### config.mk
export PLATFORM = ihp-sg13g2
export DESIGN_NAME = traffic_timer
export DESIGN_NICKNAME = d
export VERILOG_FILES = /design/src/rtl/traffic_timer.sv
export SDC_FILE = /design/constraint.sdc
export NUM_CORES = 1
export LEC_CHECK = 0
export ABC_AREA = 0
export BUFFER_PORTS_ARGS = -buffer_cell sg13g2_buf_2
export CAP_MARGIN = 25
export CORE_MARGIN = 24
export CORE_UTILIZATION = 40
export CTS_CLUSTER_DIAMETER = 100
export DETAILED_ROUTE_END_ITERATION = 8
export PLACE_DENSITY = 0.7
export SKIP_LAST_GASP = 1
export SLEW_MARGIN = 30
export SYNTH_ARGS = -nofsm -noshare
export SYNTH_HDL_FRONTEND = slang
export SYNTH_SLANG_ARGS = --single-unit
export TNS_END_PERCENT = 10
### constraint.sdc
create_clock -name Clk -period 1.1 [get_ports Clk]
set_clock_uncertainty 0.1 [all_clocks]
set_input_delay 0.055 -clock Clk [delete_from_list [all_inputs] [get_ports Clk]]
set_output_delay 0.055 -clock Clk [all_outputs]
set_load 0.01 [all_outputs]
### src/rtl/traffic_timer.sv
// Interval timer for the traffic-light FSM: TS after SHORT_TICKS, TL after LONG_TICKS prescaled ticks; `TRAFFIC_TIMER_LOAD_EN adds runtime thresholds.
// Latency: TS/TL rise SHORT_TICKS*PRESCALE / LONG_TICKS*PRESCALE edges after the last edge sampling ST=1.
// Backpressure: none; ST (level) restarts and holds the timer cleared, outputs are sticky until restart.
module traffic_timer #(
    parameter int PRESCALE    = 10,
    parameter int PRE_W       = 16,
    parameter int SHORT_TICKS = 3,
    parameter int LONG_TICKS  = 8,
    parameter int CNT_W       = 8
) (
    input  logic             Clk,
    input  logic             reset,
    input  logic             ST,
`ifdef TRAFFIC_TIMER_LOAD_EN
    input  logic             ld,
    input  logic [CNT_W-1:0] ld_short,
    input  logic [CNT_W-1:0] ld_long,
`endif
    output logic             TS,
    output logic             TL
);

    localparam logic [PRE_W-1:0] PRE_MAX = PRE_W'(PRESCALE - 1);
    localparam logic [CNT_W-1:0] SHORT_C = CNT_W'(SHORT_TICKS);
    localparam logic [CNT_W-1:0] LONG_C  = CNT_W'(LONG_TICKS);

    logic [PRE_W-1:0] pre;
    logic [CNT_W-1:0] elapsed;
    logic [CNT_W-1:0] elapsed_nxt;
    logic [CNT_W-1:0] short_thr;
    logic [CNT_W-1:0] long_thr;
    logic             tick;

`ifdef TRAFFIC_TIMER_LOAD_EN
    logic [CNT_W-1:0] short_q;
    logic [CNT_W-1:0] long_q;
    logic [CNT_W-1:0] short_a;
    logic [CNT_W-1:0] long_a;
    logic             ld_ok;

    assign ld_ok = ld && (ld_short != '0) && (ld_short < ld_long);

    always_ff @(posedge Clk or posedge reset) begin
        if (reset) begin
            short_q <= SHORT_C;
            long_q  <= LONG_C;
        end else if (ld_ok) begin
            short_q <= ld_short;
            long_q  <= ld_long;
        end
    end

    // A load on the same edge as ST must govern the interval that ST starts.
    always_ff @(posedge Clk or posedge reset) begin
        if (reset) begin
            short_a <= SHORT_C;
            long_a  <= LONG_C;
        end else if (ST) begin
            short_a <= ld_ok ? ld_short : short_q;
            long_a  <= ld_ok ? ld_long  : long_q;
        end
    end

    assign short_thr = short_a;
    assign long_thr  = long_a;
`else
    assign short_thr = SHORT_C;
    assign long_thr  = LONG_C;
`endif

    always_comb begin
        tick        = (pre == PRE_MAX);
        elapsed_nxt = elapsed;
        if (tick && (elapsed < long_thr)) begin
            elapsed_nxt = elapsed + 1'b1;
        end
    end

    always_ff @(posedge Clk or posedge reset) begin
        if (reset) begin
            pre     <= '0;
            elapsed <= '0;
            TS      <= 1'b0;
            TL      <= 1'b0;
        end else if (ST) begin
            pre     <= '0;
            elapsed <= '0;
            TS      <= 1'b0;
            TL      <= 1'b0;
        end else begin
            pre     <= tick ? '0 : pre + 1'b1;
            elapsed <= elapsed_nxt;
            TS      <= (elapsed_nxt >= short_thr);
            TL      <= (elapsed_nxt >= long_thr);
        end
    end

endmodule

# == Yosys cells after proc, flatten, opt, wreduce, memory -nomap -nowiden ==
# Cells that the tools add are included.
# word_totals
register_bits,26
latchBits,0
mem_bits_rw,0
romBits,0
in_bits,3
word_cells,17
memories,0
# classes
addsub,2
mul,0
div_mod_pow,0
magnitude_cmp,3
n_eq_ne,1
n_shift,0
n_mux,6
n_bitwise,0
n_reduce_logical,1
# ops
op,count
16-bit two-way mux,2
16-bit by 1-bit adder with 16-bit output (second input constant),1
16-bit by 4-bit equality test with 1-bit output (second input constant),1
8-bit two-way mux,2
8-bit by 1-bit adder with 8-bit output (second input constant),1
8-bit by 2-bit >= comparator with 1-bit output (second input constant),1
8-bit by 4-bit >= comparator with 1-bit output (second input constant),1
8-bit by 4-bit < comparator with 1-bit output (second input constant),1
1-bit two-way mux,2
1-bit logical AND,1

# == Longest topological paths before layout ==
# Gate-level depths: netlist of the first run.
# logic_depth
word_depth,5
mapped_depth,6
ltp_nobuf,4

# == Least setup slack after synthesis of the first run ==
# No wires, ideal clock.
# synth_path
path_type,reg2reg
start,register pre[4]
end,register elapsed[1]
setup_ns,0.122
t_arrival_ns,0.896
required_ns,0.878
setup_slack_ns,-0.018
path_stages_with_launch,5
path_cell_list,dfrbpq_1 nor4_2 nand4_1 nor4_2 mux2_1
# synth_between
elab_chain_len,4
# synth_rtl
item,line,rtl
"start, declared",27,logic [PRE_W-1:0] pre;
"start signal, assigned",91,pre <= tick ? '0 : pre + 1'b1;
16-bit by 4-bit equality test with 1-bit output,72,tick = (pre == PRE_MAX);
1-bit logical AND,74,if (tick && (elapsed < long_thr)) begin
8-bit two-way mux,74,
8-bit two-way mux,85,end else if (ST) begin
"end signal, assigned",92,elapsed <= elapsed_nxt;
"end, declared",28,logic [CNT_W-1:0] elapsed;
# Every way passes these cells.

# == Final worst setup path of the first run ==
# layout_path
start,register pre[7]
end,register elapsed[2]
# Same word-level chain as after synthesis.

==> results of run 1 <==
-- sequential cells by signal (all words and copies together), names as in the netlist --
name     cells
elapsed      8
pre         16
TL           1
TS           1
-- worst max-delay path: stages, from the launching register on --
cell	delay (ns)
dfrbpq_2	0.20
buf_1	0.09
nor4_2	0.18
buf_1	0.10
and2_1	0.12
nand3_1	0.11
mux2_1	0.16
-- per-layer routing --
layer	part of all wire	vias up	track usage
Metal3	0.41	14	0.0520
Metal5	0	-	0
Metal2	0.57	490	0.0991
Metal4	0.016	0	0
Metal1	-	568	-
-- cells by family after synthesis --
kind of cell | after synthesis | synth area share
AO/OA/AOI/OAI | 14 | 0.0565
multiplexers | 4 | 0.0310
XOR/XNOR | 9 | 0.0558
flip-flops | 26 | 0.544
buffers and inverters | 12 | 0.0418
AND/OR/NAND/NOR | 62 | 0.271
-- what timing repair did --
action                     CTS  global route
setup endpoints to repair   10            18
setup buffers                8             3
gates resized for setup      4             6
pin swaps                    6             6
-- final cells by class --
class / count / area, µm²
multi-input cells: 89 / 983
repair buffers: 51 / 405
inverters: 7 / 38.1
flip-flops and latches: 26 / 1280
fillers: 321 / 2690
clock inverters: 2 / 10.9
clock buffers: 5 / 72.6
-- stage by stage --
| stage | utilization | cell area (µm²) |
|---|---|---|
| finish | 0.509 | 2790 |
| global route | 0.509 | 2790 |
| global placement | 0.472 | 2590 |
| floorplan | - | 2340 |
| detailed placement | 0.472 | 2590 |
| CTS | 0.501 | 2750 |
-- worst paths after layout --
| check | slack (ns) | cells past startpoint | endpoint |
|---|---|---|---|
| max reg2reg | -0.07 | 6 | elapsed[2]$_DFF_PP0_ |
| max | -0.07 | 6 | elapsed[2]$_DFF_PP0_ |
| min | 0.006 | 3 | elapsed[1]$_DFF_PP0_ |
| min reg2reg | 0.18 | 1 | elapsed[4]$_DFF_PP0_ |
| max in group asynchronous | 0.50 | 3 | pre[8]$_DFF_PP0_ |
| min in group asynchronous | 0.11 | 2 | pre[10]$_DFF_PP0_ |
-- report_power, final --
| part | switching, mW | total [mW] | internal (mW) |
|---|---|---|---|
| logic | 0.0356 | 0.0540 | 0.0184 |
| registers | 0.00382 | 1.29 | 1.29 |
| clock network | 0.200 | 0.373 | 0.174 |
| total | 0.239 | 1.72 | 1.48 |
-- cell usage after synthesis --
cell / number / share of area
a21oi_1: 6 / 0.023
a221oi_1: 1 / 0.0062
and2_1: 2 / 0.0077
and3_1: 2 / 0.011
and4_1: 3 / 0.019
buf_1: 3 / 0.0093
buf_4: 1 / 0.0062
buf_8: 1 / 0.010
dfrbpq_1: 26 / 0.54
inv_1: 7 / 0.016
mux2_1: 4 / 0.031
nand2_1: 5 / 0.015
nand3_1: 6 / 0.023
nand3b_1: 1 / 0.0054
nand4_1: 5 / 0.023
nor2_1: 17 / 0.053
nor2b_1: 6 / 0.023
nor3_1: 2 / 0.0077
nor3_2: 2 / 0.014
nor4_1: 2 / 0.0093
nor4_2: 3 / 0.028
o21ai_1: 7 / 0.027
or2_1: 1 / 0.0039
or3_1: 4 / 0.022
or4_1: 1 / 0.0062
xnor2_1: 4 / 0.025
xor2_1: 5 / 0.031
==> run metrics, run 1 <==
WS Path Type flop to flop; vias in the first global route about 1,100; RSZ-0062 raised after global routing yes; Vert. Die Dim approximately 120 µm; synth unique cells 27; NumNets Final about 180; gr ovfl total 0; routed wl Metal4 about 59 µm; CTS Sinks 26; pwr dens 615 mW/mm²; CTS Hold Bufs 0; failing checks setup timing; commonest non-fill, non-tap cell in the layout buf_1; final number of hold-violating endpoints 0; Tap Count 0; Yosys reg bits 26; vias per cell between 5 and 6; pre-CTS setup slack -0.0515 ns; Max-Cap Viols 0; wire length on Metal2 2160 µm; CTS HTree Levels 2; Final min period 1.17 ns; Starting Density 0.427; peak supply drop 6440 µV; I/O Buffers 4; r2r startpoint pre[7]$_DFF_PP0_; outcome complete, but fails checks; startpoint types flop; CTS tree done; antenna viol nets, final 0; io pins 5; Syn Area/Cell between 15 and 20 µm²; drt wl/cell roughly 21 µm; largest net degree at the start of global routing 9; worst rel slew slack 0.912; gpl congestion 0.476; cell count after synthesis about 130; via count between 1,000 and 1,500; FMAX between 800 and 900 MHz; YS warnings 1; CP max FO 3; drt total wl about 3800 µm; Die W 125 µm; Syn-to-layout area delta 19.2%; Final Max Slew Viols 0; worst-margin pin slew between 0.2 and 0.25 ns; hold wc startpoint ST; die area 0.0155 mm²; sequential cell area fraction in the yosys report 0.544; Total GRT Usage 0.0364; Pwr Total about 1.7 mW; WL Metal3 1580 µm; fraction of layout cells with a size suffix above 1 0.156; Core Area ~0.0055 mm²; final setup margin -0.0684 ns; syn_nets 130; clock buffer depth 2; crit path from pre[7]$_DFF_PP0_; first-pass GRT wire length 6390 µm; Fin Setup TNS -0.387 ns; ANT cells 0; HP Class input pin to flop; leakage between 150 and 200 nW; max-fanout violation count 0; Worst setup EP type flop; initial antenna violation count 0; Crit path required time approximately 1.1 ns; Pre-antenna DRT Iters 4; Hold Slack between 0.006 and 0.007 ns; fin crit share 1.06; Detailed Route Iter0 Violations 77; Num CTS Buffers 5; placed instance count 162; Final Setup Violations 14; arrival time worst endpoint 1.15 ns; clock latency on the worst-skew pair 0.20 ns; commonest cells after routing, fill and taps aside buf_1, dfrbpq_1, nor2_1; root buf cell buf_4; Syn Std Cell Area between 0.002 and 0.0025 mm²; Cell Count, Final, Fillers Out 180; row count 19; Clk pin slew, worst setup/hold paths around 0.050 ns; DRC Markers 0; dpl hpwl around 2800 µm
No activity file was read; power rests on OpenSTA's default activity.
==> inputs of run 2 (changes only) <==
--- a/config.mk
+++ b/config.mk
@@ -6,13 +6,14 @@
 export NUM_CORES = 1
 export LEC_CHECK = 0
 export ABC_AREA = 0
-export BUFFER_PORTS_ARGS = -buffer_cell sg13g2_buf_2
 export CAP_MARGIN = 25
 export CORE_MARGIN = 24
 export CORE_UTILIZATION = 40
 export CTS_CLUSTER_DIAMETER = 100
 export DETAILED_ROUTE_END_ITERATION = 8
-export PLACE_DENSITY = 0.7
+export DONT_BUFFER_PORTS = 1
+export GPL_TIMING_DRIVEN = 0
+export PLACE_DENSITY = 0.69
 export SKIP_LAST_GASP = 1
 export SLEW_MARGIN = 30
 export SYNTH_ARGS = -nofsm -noshare
==> run metrics, run 2 (same netlist as run 1, synthesis figures left out) <==
number of fill cells in the layout around 310; final number of hold-violating endpoints 0; final setup margin -0.0723 ns; Starting Density 0.427; largest net degree at the start of global routing 9; pre-CTS setup slack -0.130 ns; clock latency on the worst-skew pair approximately 0.20 ns; root buf cell buf_4; Syn-to-layout area delta 13.2%; CP max FO 4; gr ovfl total 0; Num CTS Buffers 5; die area approximately 0.016 mm²; I/O Buffers 0; CTS tree done; drt wl/cell between 20 and 25 µm; cell mode on critical path nor4_2; DRC Markers 0; outcome complete, but fails checks; arrival time worst endpoint approximately 1.2 ns; CTS HTree Levels 2; FMAX around 850 MHz; startpoint types flop; NumNets Final approximately 160; failing checks setup timing; CP Cell Sequence buf_2 -> nor4_2 -> nand4_1 -> buf_4 -> nor4_2 -> mux2_1; row count 19; worst rel slew slack 0.908; max-fanout violation count 0; area of the multi-input gates ~1000 µm²; Regs by FF count pre (16), elapsed (8); antenna viol nets, final 0; leakage 189 nW; Core Area between 0.005 and 0.006 mm²; drt total wl 3750 µm; Detailed Route Iter0 Violations approximately 90; Worst setup EP type flop; post-layout util 0.484; WS Path Type flop to flop; Die W ~120 µm; Final min period between 1 and 1.5 ns; Max-Cap Viols 0; ANT cells 0; fin crit share 1.07; Biggest register pre; Crit path required time about 1.1 ns; vias in the first global route between 1,000 and 1,500; CP Buf/Inv Count 2; FF/Latch Area 0.00128 mm²; gpl congestion 0.478; peak supply drop 2930 µV; initial antenna violation count 0; fraction of layout cells with a size suffix above 1 0.147; CTS Sinks 26; Pre-antenna DRT Iters 4; HP Class input pin to async pin; Placed Area 0.00239 mm²; commonest non-fill, non-tap cell in the layout dfrbpq_1; RSZ-0062 raised after global routing yes; Clk pin slew, worst setup/hold paths ~0.050 ns; pwr dens 649 mW/mm²; max reg flops 16; first-pass GRT wire length ~6200 µm; dpl hpwl 2620 µm; worst-margin pin slew 0.230 ns; Slowest Stage Delay on Critical Path around 0.20 ns; via count a little under 1,000; Total GRT Usage 0.0361; Final Max Slew Viols 0; Vert. Die Dim roughly 120 µm; Crit-path slowest cell dfrbpq_2; vias per cell between 6 and 7; critical path's top delay family simple AND/OR/NAND/NOR gates; Tap Count 0; fin area about 0.0027 mm²; io pins 5; commonest cells after routing, fill and taps aside dfrbpq_1, buf_1, nor2_1; Final Setup Violations 13; clock buffer depth 2
[run 2: cell types whose count changed in the layout (fill, tap and decap cells not counted)]
cell           previous run  this run
buf_4                     5         7
a21oi_2                   0         1
and4_1                    2         3
buf_1                    40        20
nor4_1                    1         0
dlygate4sd3_1             0         2
nor4_2                    4         5
buf_2                    10         2
and4_2                    1         0
a21oi_1                   6         5
[run 2: layer usage]
| metal | GRT usage | wire length (µm) | vias to the layer above |
|---|---|---|---|
| Metal4 | 0 | 73 | 0 |
| Metal2 | 0.103 | 2130 | 452 |
| Metal1 | - | - | 521 |
| Metal3 | 0.0481 | 1550 | 18 |
| Metal5 | 0 | 0 | - |
[run 2: path summary, 6_finish.rpt]
path,slack (ns),end,cells after the start,from
worst max-delay path,-0.07,elapsed[1]$_DFF_PP0_,6,pre[1]$_DFF_PP0_
worst min-delay path,0.06,pre[1]$_DFF_PP0_,2,reset
worst min register to register,0.18,elapsed[5]$_DFF_PP0_,1,elapsed[5]$_DFF_PP0_
worst max register to register,-0.07,elapsed[1]$_DFF_PP0_,6,pre[1]$_DFF_PP0_
max in group asynchronous,0.30,pre[7]$_DFF_PP0_,4,reset
min in group Clk,0.08,pre[10]$_DFF_PP0_,3,ST
[run 2: metrics by stage]
| stage | instances | hold WS (ns) | power (mW) | TNS (ns) |
|---|---|---|---|---|
| 2_1_floorplan | 127 | 0.112 | 1.34 | -0.0299 |
| 3_3_place_gp | 127 | 0.130 | 1.34 | -0.452 |
| 3_5_place_dp | 134 | 0.118 | 1.35 | -0.866 |
| 4_1_cts | 153 | 0.0698 | 1.72 | -0.297 |
| 5_1_grt | 156 | 0.0676 | 1.77 | -1.41 |
| 6_report | 156 | 0.0606 | 1.72 | -0.357 |
[run 2: layout make-up]
| type | instances | share of cell area |
|---|---|---|
| flip-flops and latches | 26 | 0.484 |
| multi-input cells | 89 | 0.376 |
| repair buffers | 22 | 0.0712 |
| inverters | 7 | 0.0144 |
| clock inverters | 2 | 0.00411 |
| clock buffers | 5 | 0.0274 |
| plain buffers | 5 | 0.0226 |
[run 2: what timing repair did]
action                                  in CTS  in global routing
setup buffers                               10                  3
hold buffers                                 2                  0
endpoints found under the setup margin      14                 20
resized for setup                            6                  3
pin swaps                                    2                  2
hold endpoints to repair                     5                  0
[run 2: power breakdown]
group          switching [mW]  internal, mW
combinational          0.0364        0.0202
clock                   0.199         0.173
sequential            0.00364          1.29
total                   0.239          1.48
==> inputs of run 3 (changes only) <==
--- a/config.mk
+++ b/config.mk
@@ -6,14 +6,14 @@
 export NUM_CORES = 1
 export LEC_CHECK = 0
 export ABC_AREA = 0
+export BUFFER_PORTS_ARGS = -buffer_cell sg13g2_buf_2
 export CAP_MARGIN = 25
 export CORE_MARGIN = 24
 export CORE_UTILIZATION = 40
 export CTS_CLUSTER_DIAMETER = 100
 export DETAILED_ROUTE_END_ITERATION = 8
-export DONT_BUFFER_PORTS = 1
 export GPL_TIMING_DRIVEN = 0
-export PLACE_DENSITY = 0.69
+export PLACE_DENSITY = 0.7
 export SKIP_LAST_GASP = 1
 export SLEW_MARGIN = 30
 export SYNTH_ARGS = -nofsm -noshare
==> run metrics, run 3 (same netlist as run 1, synthesis figures left out) <==
DRC Markers 0; initial antenna violation count 0; Num CTS Buffers 5; Syn-to-layout area delta 15.0%; hold endpoint elapsed[2]$_DFF_PP0_; via count ~1,000; ANT cells 0; switching power ~0.25 mW; pwr dens 644 mW/mm²; R2R Setup Slk -0.03 ns; r2r endpoint elapsed[2]$_DFF_PP0_; switch share 0.144; Tap Count 0; largest net degree at the start of global routing 9; peak supply drop about 4000 µV; leakage 189 nW; WS Path Type flop to flop; r2r startpoint pre[1]$_DFF_PP0_; I/O Buffers 4; Pre-antenna DRT Iters 4; Worst setup EP type flop; max-fanout violation count 0; Regs by FF count pre (16), elapsed (8); hold path depth 4; Placed Area roughly 0.0024 mm²; vias in the first global route approximately 1,000; wire length on Metal2 2020 µm; root buf cell buf_4; Internal between 1 and 1.5 mW; commonest cells after routing, fill and taps aside dfrbpq_1, buf_1, nor2_1; Biggest register pre; gpl congestion 0.478; CTS tree done; Crit path required time 1.08 ns; FMAX ~880 MHz; clock latency on the worst-skew pair around 0.20 ns; vias per cell ~6.3; commonest non-fill, non-tap cell in the layout dfrbpq_1; CP max FO 3; fin area 0.00269 mm²; WL Metal3 between 1500 and 2000 µm; arrival time worst endpoint ~1.1 ns; Core Area roughly 0.0055 mm²; Pwr Total 1.74 mW; worst-margin pin slew between 0.2 and 0.25 ns; row count 19; outcome complete, but fails checks; Reg power frac 0.743; worst rel slew slack 0.908; final number of hold-violating endpoints 0; clock buffer depth 2; clock power share 0.220; Starting Density 0.427; Final Max Slew Viols 0; fraction of layout cells with a size suffix above 1 0.188; antenna viol nets, final 0; dpl hpwl 2460 µm; fin crit share 1.03; io pins 5; die area between 0.015 and 0.02 mm²; Hold Slack 0.0822 ns; drt total wl between 3000 and 4000 µm; Total GRT Usage 0.0350; Final min period 1.13 ns; failing checks setup timing; first-pass GRT wire length approximately 6200 µm; NumNets Final between 150 and 200; Clk pin slew, worst setup/hold paths 0.05 ns; RSZ-0062 raised after global routing yes; final setup margin -0.0318 ns; Detailed Route Iter0 Violations between 60 and 70; Die W ~120 µm; routed wl Metal4 approximately 64 µm; number of fill cells in the layout 303; worst r2r path cells 5; startpoint types flop; hold wc startpoint ST; max reg flops 16; Vert. Die Dim roughly 120 µm; CTS Sinks 26; Max-Cap Viols 0; drt wl/cell ~23 µm; HP Class input pin to flop; Comb power frac 0.037; gr ovfl total 0; Final Setup Violations 2; CTS HTree Levels 2
==> run 3: cell count changes in the layout (fill, tap and decap cells not counted), moves of 2 or more <==
cell	delta
dfrbpq_2	+2
buf_1	-2
buf_2	+5
dfrbpq_1	-2
dlygate4sd3_1	+2
==> run 3: layout make-up <==
cell class                      instances  area (µm²)  share of cell area
Clock buffer                            5        72.6              0.0269
Sequential cell                        26        1290               0.477
Multi-Input combinational cell         89         998               0.370
Timing Repair Buffer                   27         252              0.0936
Clock inverter                          2        10.9             0.00404
Inverter                                7        38.1              0.0141
Buffer                                  4        36.3              0.0135
==> run 3: routing by layer <==
metal / share of wire / GRT usage / vias to the layer above
Metal3: 0.43 / 0.0545 / 13
Metal2: 0.55 / 0.0896 / 460
Metal4: 0.017 / 0 / 0
Metal5: 0 / 0 / -
Metal1: - / - / 529
==> run 3: worst max-delay path, cell delays in order, from the launching register on <==
cell and delay (ns):
dfrbpq_2 0.20, buf_1 0.07, nor4_2 0.13, and4_1 0.23, nand3_1 0.13, mux2_1 0.16
==> run 3: metrics by stage <==
stage / setup WS, ns / TNS (ns) / cells / utilization
after floorplan: -0.00946 / -0.0299 / 127 / -
after global placement: -0.0854 / -0.502 / 131 / 0.434
after detailed placement: -0.106 / -0.523 / 138 / 0.443
after CTS: -0.0167 / -0.0564 / 161 / 0.493
after global routing: -0.0735 / -0.643 / 160 / 0.492
final: -0.0318 / -0.0590 / 160 / 0.492
==> run 3: repair_timing <==
| item | in CTS | in global routing |
|---|---|---|
| gates resized for setup | 7 | 4 |
| setup buffers | 12 | 0 |
| hold endpoints to repair | 2 | 0 |
| hold buffers | 4 | 0 |
| pin swaps | 6 | 5 |
| endpoints found under the setup margin | 13 | 15 |
==> run 3: worst max path at each step <==
stage                      startpoint              endpoint  slack (ns)
finish               pre[1]$_DFF_PP0_  elapsed[2]$_DFF_PP0_       -0.03
global route         pre[1]$_DFF_PP0_  elapsed[1]$_DFF_PP0_       -0.07
CTS                  pre[3]$_DFF_PP0_     pre[11]$_DFF_PP0_       -0.02
detailed placement  pre[12]$_DFF_PP0_  elapsed[1]$_DFF_PP0_       -0.11
global placement     pre[1]$_DFF_PP0_     pre[15]$_DFF_PP0_       -0.09
floorplan            pre[1]$_DFF_PP0_     pre[15]$_DFF_PP0_      -0.009
==> run 3: power groups by stage <==
stage               registers, mW  logic, mW  clock network, mW
detailed placement           1.31     0.0453                  0
global placement             1.31     0.0371                  0
CTS                          1.29     0.0640              0.386
finish                       1.29     0.0651              0.382
global route                 1.29     0.0719              0.422
floorplan                    1.31     0.0279                  0
